==> src/rtl/sim_read_sequencer.sv <==
// Sequences one Main_SIM read: power-off guard, enable, timed wait with retry,
// 160-bit capture and status reporting. Optional auto-poll under SIM_SEQ_POLL_EN.
module sim_read_sequencer #(
  parameter int GUARD_CYCLES   = 1000,
  parameter int TIMEOUT_CYCLES = 50000000,
  parameter int MAX_RETRY      = 2,
  parameter int POLL_CYCLES    = 50000000
) (
  input  logic         clk,
  input  logic         reset_n,
  input  logic         start,
  input  logic         abort,
  input  logic [1:0]   dw_in,
`ifdef SIM_SEQ_POLL_EN
  input  logic         poll_en,
`endif
  output logic         busy,
  output logic         done,
  output logic         err,
  output logic [1:0]   err_code,
  output logic [2:0]   retry_cnt,
  output logic         data_valid,
  output logic [159:0] data_out,
  output logic         sc_en,
  output logic [1:0]   sc_dw,
  input  logic         sc_done,
  input  logic [159:0] sc_data
);

  localparam logic [2:0] S_IDLE    = 3'd0;
  localparam logic [2:0] S_GUARD   = 3'd1;
  localparam logic [2:0] S_WAIT    = 3'd2;
  localparam logic [2:0] S_RELEASE = 3'd3;
  localparam logic [2:0] S_FAIL    = 3'd4;

  localparam int TW = $clog2(TIMEOUT_CYCLES + 1);
  localparam int GW = $clog2(GUARD_CYCLES + 2);
  localparam logic [TW-1:0] TIMER_LOAD = TW'(TIMEOUT_CYCLES);
  localparam logic [GW-1:0] GUARD_LOAD = GW'(GUARD_CYCLES);
  localparam logic [2:0]    RETRY_MAX  = 3'(MAX_RETRY);

  logic [2:0]    state_reg;
  logic [TW-1:0] timer_reg;
  logic [GW-1:0] guard_cnt_reg;
  logic          busy_reg, done_reg, err_reg, data_valid_reg, sc_en_reg;
  logic [1:0]    err_code_reg, sc_dw_reg;
  logic [2:0]    retry_cnt_reg;
  logic [159:0]  data_out_reg;
  logic          start_int;

`ifdef SIM_SEQ_POLL_EN
  localparam int PW = $clog2(POLL_CYCLES + 2);
  localparam logic [PW-1:0] POLL_LOAD = PW'(POLL_CYCLES);

  logic [PW-1:0] poll_cnt_reg;
  logic          poll_start;

  assign poll_start = (state_reg == S_IDLE) && poll_en && (poll_cnt_reg == '0);
  assign start_int  = start | poll_start;

  // Reload on any accepted start and while polling is disabled; count only in IDLE.
  always_ff @(posedge clk or negedge reset_n) begin
    if (!reset_n) begin
      poll_cnt_reg <= '0;
    end else if (!poll_en || ((state_reg == S_IDLE) && start_int)) begin
      poll_cnt_reg <= POLL_LOAD;
    end else if ((state_reg == S_IDLE) && (poll_cnt_reg != '0)) begin
      poll_cnt_reg <= poll_cnt_reg - PW'(1);
    end
  end
`else
  assign start_int = start;
`endif

  always_ff @(posedge clk or negedge reset_n) begin
    if (!reset_n) begin
      state_reg      <= S_IDLE;
      timer_reg      <= '0;
      guard_cnt_reg  <= '0;
      busy_reg       <= 1'b0;
      done_reg       <= 1'b0;
      err_reg        <= 1'b0;
      err_code_reg   <= 2'b00;
      retry_cnt_reg  <= 3'd0;
      data_valid_reg <= 1'b0;
      data_out_reg   <= '0;
      sc_en_reg      <= 1'b0;
      sc_dw_reg      <= 2'b00;
    end else begin
      done_reg <= 1'b0;
      if (state_reg == S_IDLE) begin
        if (start_int) begin
          sc_dw_reg      <= dw_in;
          retry_cnt_reg  <= 3'd0;
          busy_reg       <= 1'b1;
          err_reg        <= 1'b0;
          err_code_reg   <= 2'b00;
          data_valid_reg <= 1'b0;
          guard_cnt_reg  <= GUARD_LOAD;
          timer_reg      <= TIMER_LOAD;
          state_reg      <= S_GUARD;
        end
      end else if (abort) begin
        // Abort takes priority over any completion or timeout seen this cycle.
        sc_en_reg    <= 1'b0;
        err_reg      <= 1'b1;
        err_code_reg <= 2'b11;
        busy_reg     <= 1'b0;
        done_reg     <= 1'b1;
        state_reg    <= S_IDLE;
      end else begin
        case (state_reg)
          S_GUARD: begin
            sc_en_reg <= 1'b0;
            if (guard_cnt_reg != '0) begin
              guard_cnt_reg <= guard_cnt_reg - GW'(1);
            end else if (!sc_done) begin
              sc_en_reg <= 1'b1;
              timer_reg <= TIMER_LOAD;
              state_reg <= S_WAIT;
            end else if (timer_reg == '0) begin
              err_code_reg <= 2'b01;
              state_reg    <= S_FAIL;
            end else begin
              timer_reg <= timer_reg - TW'(1);
            end
          end
          S_WAIT: begin
            if (sc_done) begin
              data_out_reg   <= sc_data;
              data_valid_reg <= 1'b1;
              sc_en_reg      <= 1'b0;
              timer_reg      <= TIMER_LOAD;
              state_reg      <= S_RELEASE;
            end else if (timer_reg == '0) begin
              sc_en_reg <= 1'b0;
              if (retry_cnt_reg < RETRY_MAX) begin
                retry_cnt_reg <= retry_cnt_reg + 3'd1;
                guard_cnt_reg <= GUARD_LOAD;
                timer_reg     <= TIMER_LOAD;
                state_reg     <= S_GUARD;
              end else begin
                err_code_reg <= 2'b10;
                state_reg    <= S_FAIL;
              end
            end else begin
              timer_reg <= timer_reg - TW'(1);
            end
          end
          S_RELEASE: begin
            if (!sc_done) begin
              busy_reg  <= 1'b0;
              done_reg  <= 1'b1;
              state_reg <= S_IDLE;
            end else if (timer_reg == '0) begin
              err_code_reg <= 2'b01;
              state_reg    <= S_FAIL;
            end else begin
              timer_reg <= timer_reg - TW'(1);
            end
          end
          S_FAIL: begin
            sc_en_reg <= 1'b0;
            err_reg   <= 1'b1;
            busy_reg  <= 1'b0;
            done_reg  <= 1'b1;
            state_reg <= S_IDLE;
          end
          default: begin
            state_reg <= S_IDLE;
          end
        endcase
      end
    end
  end

  assign busy       = busy_reg;
  assign done       = done_reg;
  assign err        = err_reg;
  assign err_code   = err_code_reg;
  assign retry_cnt  = retry_cnt_reg;
  assign data_valid = data_valid_reg;
  assign data_out   = data_out_reg;
  assign sc_en      = sc_en_reg;
  assign sc_dw      = sc_dw_reg;

endmodule

==> config.mk <==
export PLATFORM = ihp-sg13g2
export DESIGN_NAME = sim_read_sequencer
export DESIGN_NICKNAME = d
export VERILOG_FILES = /design/src/rtl/sim_read_sequencer.sv
export SDC_FILE = /design/constraint.sdc
export NUM_CORES = 1
export LEC_CHECK = 0
export BUFFER_PORTS_ARGS = -buffer_cell sg13g2_buf_4
export CORE_MARGIN = 22
export CORE_UTILIZATION = 30
export CTS_BUF_LIST = sg13g2_buf_4 sg13g2_buf_8
export DETAILED_ROUTE_END_ITERATION = 8
export SYNTH_ARGS = -nofsm -noshare
export SYNTH_HDL_FRONTEND = slang
export SYNTH_SLANG_ARGS = --single-unit
==> constraint.sdc <==
create_clock -name clk -period 2.76 [get_ports clk]
set_input_delay 0.552 -clock clk [delete_from_list [all_inputs] [get_ports clk]]
set_output_delay 0.552 -clock clk [all_outputs]
set_load 0.01 [all_outputs]
==> out/metrics.yaml, run 1 <==
outcome:
  status: "completed"
logic_synthesis:
  avgSynthCellArea_um2: 23.5
  synth_top_area_share: 0.629
  synth.distinct_cells: 31
  synth_top_cell_by_area: "dfrbpq_1"
  yosysSeqAreaShare: 0.629
  syn_area_um2: 16400
  ys_top_cells_by_area: "dfrbpq_1 63%, mux2_1 18%, o21ai_1 4.0%"
  ys_ff_latch: 211
  synth_nets: 867
  synth_cells: 700
  yosys_warnings: 1
critical_path:
  cp_slowest_cell: "a221oi_1"
  critPathRequiredTime_ns: 2.90
  cp_max_fo: 8
  arrival_ns: 2.19
  cp_cell_sequence: "nor4_1 > nand4_1 > a221oi_1 > nand2_1 > buf_2 > buf_2 > o21ai_1 > o21ai_1"
  slowest_delay_ns: 0.36
  worstSetupStartpointType: "flop"
  crit_type: "reg -> reg"
  rr_worst_depth: 8
  worstSetupEndpointType: "flop"
detailed_routing:
  ant_nets: 0
  route.detailed.wl_per_inst_um: 36.3
  drc: 0
  routed-via-count: 6560
  dr.pass1.iters: 4
  via_per_inst: 5.92
  drt_iter0_markers: 194
  routed_wirelength_um: 40300
sta:
  min_period_over_period: 0.742
  setup_tns_ns: 0
  finalHoldViolCount: 0
  fin_skew_ns: 0.00508
  rsz0062_at_grt: "false"
  maxSlewHeadroom: 0.856
  tightest_slew_ns: 0.361
  fin_crit_ns: 2.05
  fmax_ghz: 0.489
  drv_slew: 0
  finalSetupViolations: 0
  drv_fanout: 0
floorplanning:
  initial_core_util: 0.305
  die_w_um: 278
  ios: 339
  tapCellCount: 0
  dieArea_um2: 77300
  rows: 61
  core_area_um2: 53900
  dieHeight_um: 278
final_layout:
  n_fill_cell: 3138
  regArea_um2: 10300
  final_cell_mix: "339 x buf_4, 211 x dfrbpq_1, 167 x mux2_1"
  multi_input_area_um2: 5520
  final_cells: 1109
  final_common_cell: "buf_4"
  drive_gt1_frac: 0.344
  area_growth_pct: 35.5
  final_util: 0.413
  antenna_cells: 0
  final_nets: 1275
  largest_reg_flops: 160
cts:
  cts_setup_buffers: 0
  cts_resized: 0
  clock_latency_ns: 0.27
  clkTransAtPathRegs_ns: 0.03
  clock_sinks: 211
  clockBufferDepth: 3
  root_buffer: "buf_8"
  cts_hold_buf: 0
  cts_buffers: 32
  cts_tree: "done"
  htreeDepth: 2
worst_hold_path:
  hp-class: "reg -> reg"
  holdPathStages: 2
global_routing:
  grt_max_degree: 9
  overflow: 0
  antenna_found_initial: 0
  grt_pass1_vias: 7323
  grt_pass1_wl_um: 58000
  grt_use_total: 0.0664
placed_design:
  hpwl_um: 33300
  dpl.cell_count: 1074
  gp_congestion: 0.618
  portBuffers: 338
pwr:
  ir_drop_mv: 8.10
  p_leak_nw: 2170
  powerDensity_nw_per_um2: 483
  total_power_mw: 10.8
run:
  cap_viol_max_count: 0
==> worst max-delay path, delay by kind of cell, from the launching register on <==
family                 cells  cell delay (ns)
and+or+nand+nor            3             0.84
DFF                        1             0.21
AOI/OAI and AO/OA          3             0.53
buffers and inverters      2             0.33
==> synth_stat cells, drive strengths merged <==
master / count
and4: 3
xnor2: 4
nand3: 8
nor2: 24
or3: 3
nor3: 13
nand4: 5
a21o: 14
o21ai: 72
and3: 4
or2: 7
nor4: 9
nand2b: 13
buf: 47
nand2: 33
nor2b: 2
dfrbpq: 211
mux2: 167
and2: 10
a21oi: 24
nand3b: 5
inv: 13
a221oi: 1
or4: 3
a22oi: 5
==> area by class of cell <==
cell class              count  area share
clock inverters             2    0.000734
flip-flops and latches    211       0.464
multi-input cells         429       0.248
clock buffers              33      0.0350
repair buffers            421       0.249
inverters                  13     0.00318
==> where the power goes <==
part           switching [mW]  total (mW)  internal (mW)
combinational            1.24        2.98           1.74
sequential              0.440        6.14           5.70
clock                   0.751        1.64          0.886
total                    2.43        10.8           8.33
==> metrics by stage <==
step | worst slack (ns) | hold WS (ns) | instance area [um2]
3_5_place_dp | 0.637 | 0.287 | 21500
2_1_floorplan | 1.19 | 0.266 | 16400
5_1_grt | 0.537 | 0.313 | 22300
4_1_cts | 0.724 | 0.298 | 22300
3_3_place_gp | 0.695 | 0.280 | 21500
6_report | 0.713 | 0.292 | 22300
==> final timing paths <==
check	end	slack (ns)	startpoint
worst max-delay path	timer_reg[15]	0.71	guard_cnt_reg[5]
max in group asynchronous	data_out[139]	1.50	reset_n
worst min-delay path	data_valid	0.29	data_valid
min in group asynchronous	timer_reg[11]	0.60	reset_n
worst max register to register	timer_reg[15]	0.71	guard_cnt_reg[5]
worst min register to register	data_valid	0.29	data_valid
==> metal layers <==
| metal | GRT usage | wire length [um] |
|---|---|---|
| Metal5 | 0 | 0 |
| Metal4 | 0 | 221 |
| Metal3 | 0.120 | 20300 |
| Metal2 | 0.148 | 19800 |
==> kinds of logic (layout without fill, tap and decap cells) <==
logic type	count (synthesis)	in the layout	share of synthesized area
xor gates and xnor gates	4	4	0.00353
DFF	211	211	0.629
buffers and inverters	60	469	0.0348
AOI/OAI and AO/OA	116	116	0.0680
muxes	167	167	0.184
and+or+nand+nor	142	142	0.0801
Power figures use the tool's default switching activity.
==> run 2, diff against run 1 <==
- clock period: 2.76 -> 1.8 ns (I/O delays scaled with it)
==> run 2 against run 1 <==
Compared with the run above:
- sequential cell count unchanged
- setup slack worse by 0.55 ns
- via count up 2.1%
- worst hold slack worse by 0.010 ns
- combinational power up 56%
- die area unchanged
- count of clock-buffer cells in the layout up 1
- largest cell class unchanged
==> out/metrics.yaml, run 2 (synthesized netlist as in run 1, its figures left out) <==
final_layout:
  largest_reg_flops: 160
  regArea_um2: 10300
  area_growth_pct: 38.3
  drive_gt1_frac: 0.365
  final_nets: 1297
  n_fill_cell: 3141
  antenna_cells: 0
  final_cell_mix: "345 x buf_4, 211 x dfrbpq_1, 167 x mux2_1"
  final_common_cell: "buf_4"
  multi_input_area_um2: 5530
  finalInstanceArea_um2: 22700
global_routing:
  antenna_found_initial: 0
  overflow: 0
  grt_pass1_wl_um: 57800
  grt_use_total: 0.0660
  grt_max_degree: 9
  grt_pass1_vias: 7351
detailed_routing:
  drt_iter0_markers: 258
  drc: 0
  ant_nets: 0
  routed_wirelength_um: 40300
  via_per_inst: 5.92
  dr.pass1.iters: 4
  route.detailed.wl_per_inst_um: 35.6
  routed-via-count: 6699
critical_path:
  worstSetupStartpointType: "flop"
  critPathRequiredTime_ns: 1.93
  arrival_ns: 1.77
  crit_type: "reg -> reg"
  cp_max_fo: 7
  worstSetupEndpointType: "flop"
sta:
  rsz0062_at_grt: "false"
  fin_crit_ns: 1.64
  finalSetupViolations: 0
  drv_slew: 0
  fmax_ghz: 0.612
  setup_tns_ns: 0
  drv_fanout: 0
  whs_ns: 0.282
  maxSlewHeadroom: 0.848
  finalHoldViolCount: 0
  fin_skew_ns: 0.00572
  tightest_slew_ns: 0.382
  min_period_over_period: 0.908
placed_design:
  gp_congestion: 0.624
  hpwl_um: 33600
  dpl_cell_area_um2: 21900
  portBuffers: 338
floorplanning:
  dieArea_um2: 77300
  dieHeight_um: 278
  ios: 339
  rows: 61
  core_area_um2: 53900
  tapCellCount: 0
  initial_core_util: 0.305
  die_w_um: 278
pwr:
  switching_share: 0.225
  powerDensity_nw_per_um2: 730
  p_int_mw: 12.9
  p_leak_nw: 2140
  combPwrFrac: 0.280
  p_sw_mw: 3.73
  pwr-share-clk: 0.153
  seq_power_share: 0.567
  ir_drop_mv: 5.69
cts:
  root_buffer: "buf_8"
  cts_tree: "done"
  clkTransAtPathRegs_ns: 0.03
  htreeDepth: 2
  clock_latency_ns: 0.27
  cts_buffers: 32
  clockBufferDepth: 3
  clock_sinks: 211
outcome:
  status: "completed"
worst_hold_path:
  hp-class: "in -> reg"
run:
  cap_viol_max_count: 0
[run 2: cell types whose count changed in the layout (fill, tap and decap cells not counted), moves of 6 or more]
cell,before,now
buf_1,78,69
buf_2,3,15
buf_8,34,48
buf_4,339,345
[run 2: timing repair]
item	in CTS	in global routing
setup endpoints to repair	0	16
setup buffers	0	1
gates resized for setup	0	1
hold buffers	0	0
[run 2: metrics by stage]
stage | setup WS (ns) | utilization | std cells | power (mW)
CTS | 0.0806 | 0.421 | 1131 | 16.7
floorplan | 0.395 | - | 700 | 11.3
detailed placement | 0.0826 | 0.406 | 1095 | 14.2
finish | 0.165 | 0.422 | 1132 | 16.6
global placement | 0.119 | 0.406 | 1095 | 14.1
global route | 0.0315 | 0.422 | 1132 | 17.3
[run 2: layout make-up]
type | instances | share of cell area
clock buffers | 34 | 0.0353
clock inverters | 2 | 0.000479
repair buffers | 443 | 0.263
inverters | 13 | 0.00311
multi-input cells | 429 | 0.243
flip-flops and latches | 211 | 0.455
[run 2: worst paths after layout]
check / cells after the start / start / slack (ns) / to
worst min register to register: 2 / timer_reg[12] / 0.30 / timer_reg[12]
worst max-delay path: 9 / timer_reg[9] / 0.16 / timer_reg[2]
min in group asynchronous: 2 / reset_n / 0.40 / data_out[73]
worst max register to register: 9 / timer_reg[9] / 0.16 / timer_reg[2]
worst min-delay path: 2 / sc_data[77] / 0.28 / data_out[77]
max in group asynchronous: 4 / reset_n / 0.90 / data_out[72]
[run 2: power by group through the flow]
stage	clock network, mW	logic, mW	registers [mW]
floorplan	0	1.70	9.61
global placement	0	4.66	9.46
detailed placement	0	4.69	9.48
CTS	2.60	4.70	9.44
global route	2.76	5.00	9.57
finish	2.53	4.65	9.42
[run 2: worst max-delay path: stages, from the launching register on]
cell and delay [ns]:
dfrbpq_1 0.20, or4_1 0.25, nor4_2 0.25, buf_1 0.16, nand4_1 0.15, nand2_1 0.09
buf_4 0.12, buf_1 0.15, nand2_1 0.09, o21ai_1 0.05
[run 2: metal layers]
metal   vias to the layer above  GRT usage  wire, um
Metal4                        0          0       333
Metal2                     3125      0.147     19700
Metal3                       67      0.119     20300
Metal5                        -          0         0
Metal1                     3507          -         -
==> run 3, diff against run 2 <==
- CORE_UTILIZATION: 30 -> 41
- PLACE_DENSITY: unset -> 0.71
==> run 3 against run 2 <==
Compared with the run above:
- non-clock buffer count down 7
- combinational power shrank 2%
- sequential power barely moved
- cell area decreased by 1.4%
- die area is 23% lower
==> out/metrics.yaml, run 3 (synthesized netlist as in run 1, its figures left out) <==
cts:
  clkTransAtPathRegs_ns: 0.03
  cts_tree: "done"
  clock_sinks: 211
  root_buffer: "buf_8"
  clock_latency_ns: 0.27
  htreeDepth: 2
  cts_buffers: 32
  cts_hold_buf: 0
  clockBufferDepth: 3
  cts_resized: 0
final_layout:
  antenna_cells: 0
  final_nets: 1290
  area_growth_pct: 36.4
  drive_gt1_frac: 0.350
  final_cell_mix: "341 x buf_4, 211 x dfrbpq_1, 167 x mux2_1"
  largest_reg_flops: 160
  final_common_cell: "buf_4"
pwr:
  powerDensity_nw_per_um2: 736
  switching_share: 0.224
  seq_power_share: 0.571
  pwr-share-clk: 0.151
  ir_drop_mv: 8.55
  combPwrFrac: 0.278
  p_int_mw: 12.8
  p_sw_mw: 3.70
  p_leak_nw: 1250
global_routing:
  grt_max_degree: 9
  grt_pass1_wl_um: 56100
  overflow: 0
  grt_use_total: 0.0836
  antenna_found_initial: 0
  grt_pass1_vias: 7303
placed_design:
  hpwl_um: 32700
  gp_congestion: 0.618
  dp_slack_ns: 0.0984
  portBuffers: 338
worst_hold_path:
  hp-class: "in -> reg"
  holdPathStages: 2
  whs_endpoint: "state_reg[1]"
  hp-start: "sc_done"
critical_path:
  worstSetupEndpointType: "flop"
  worstSetupStartpointType: "flop"
  critPathRequiredTime_ns: 1.94
  arrival_ns: 1.81
  rr_worst_depth: 6
  r2r_slack_ns: 0.13
  worstReg2RegEnd: "timer_reg[19]"
  cp_max_fo: 6
  reg2reg_from: "timer_reg[9]"
  crit_type: "reg -> reg"
detailed_routing:
  dr.pass1.iters: 4
  routed_wirelength_um: 39100
  routed-via-count: 6559
  drt_iter0_markers: 309
  drt-metal2-wl_um: 19300
  wl_metal3_um: 19600
  drc: 0
  via_per_inst: 5.84
  dr_wl_metal4_um: 269
  ant_nets: 0
  route.detailed.wl_per_inst_um: 34.8
sta:
  fmax_ghz: 0.598
  maxSlewHeadroom: 0.850
  fin_skew_ns: 0.00903
  min_period_over_period: 0.929
  fin_ws_ns: 0.128
  tightest_slew_ns: 0.376
  rsz0062_at_grt: "false"
  fin_crit_ns: 1.67
  setup_tns_ns: 0
  drv_fanout: 0
  drv_slew: 0
  finalHoldViolCount: 0
  whs_ns: 0.274
  finalSetupViolations: 0
floorplanning:
  dieHeight_um: 244
  core_area_um2: 39200
  initial_core_util: 0.419
  rows: 52
  die_w_um: 244
  ios: 339
  tapCellCount: 0
  dieArea_um2: 59600
outcome:
  status: "completed"
run:
  cap_viol_max_count: 0
run 3: cell count changes in the layout (fill, tap and decap cells not counted), sizes merged:
cell / delta
buf: -8
run 3: worst max path at each step:
stage	start	to	slack [ns]	cells past startpoint
floorplan	timer_reg[0]	timer_reg[4]	0.39	10
global placement	guard_cnt_reg[5]	timer_reg[19]	0.15	8
detailed placement	guard_cnt_reg[5]	timer_reg[15]	0.1	8
CTS	guard_cnt_reg[5]	timer_reg[15]	0.09	8
global route	timer_reg[9]	timer_reg[23]	0.01	6
finish	timer_reg[9]	timer_reg[19]	0.13	6
run 3: metal layers:
layer | global-route usage | share of wire | vias up
Metal1 | - | - | 3492
Metal2 | 0.188 | 0.49 | 3002
Metal3 | 0.150 | 0.50 | 65
Metal4 | 0 | 0.0069 | 0
Metal5 | 0 | 0 | -
run 3: area by class of cell:
class / instances / area, um2
repair buffers: 436 / 5680
fillers: 1993 / 16800
inverters: 13 / 70.8
flip-flops and latches: 211 / 10300
multi-input cells: 429 / 5520
clock buffers: 33 / 778
clock inverters: 2 / 16.3
run 3: worst max-delay path: stages, from the launching register on:
cell      delay [ns]
dfrbpq_1        0.21
or4_1           0.24
nor4_2          0.22
nand3_1         0.33
buf_1           0.19
o21ai_1         0.24
o21ai_1         0.11
run 3: per-stage QoR:
step / cell area, um2 / instances / total power, mW / utilization
global placement: 21600 / 1088 / 14.1 / 0.550
finish: 22400 / 1124 / 16.5 / 0.571
global route: 22400 / 1124 / 17.2 / 0.571
floorplan: 16400 / 700 / 11.3 / -
CTS: 22400 / 1123 / 16.6 / 0.571
detailed placement: 21600 / 1088 / 14.1 / 0.550
run 3: timing repair:
action                     in CTS  in global routing
setup endpoints to repair       0                 16
setup buffers                   0                  1
hold endpoints to repair        0                  0
run 3: power by group through the flow:
stage,registers [mW],logic (mW),clock network [mW]
after floorplan,9.61,1.70,0
after global placement,9.45,4.60,0
after detailed placement,9.47,4.64,0
after CTS,9.44,4.65,2.52
after global routing,9.58,4.95,2.68
final,9.43,4.58,2.49
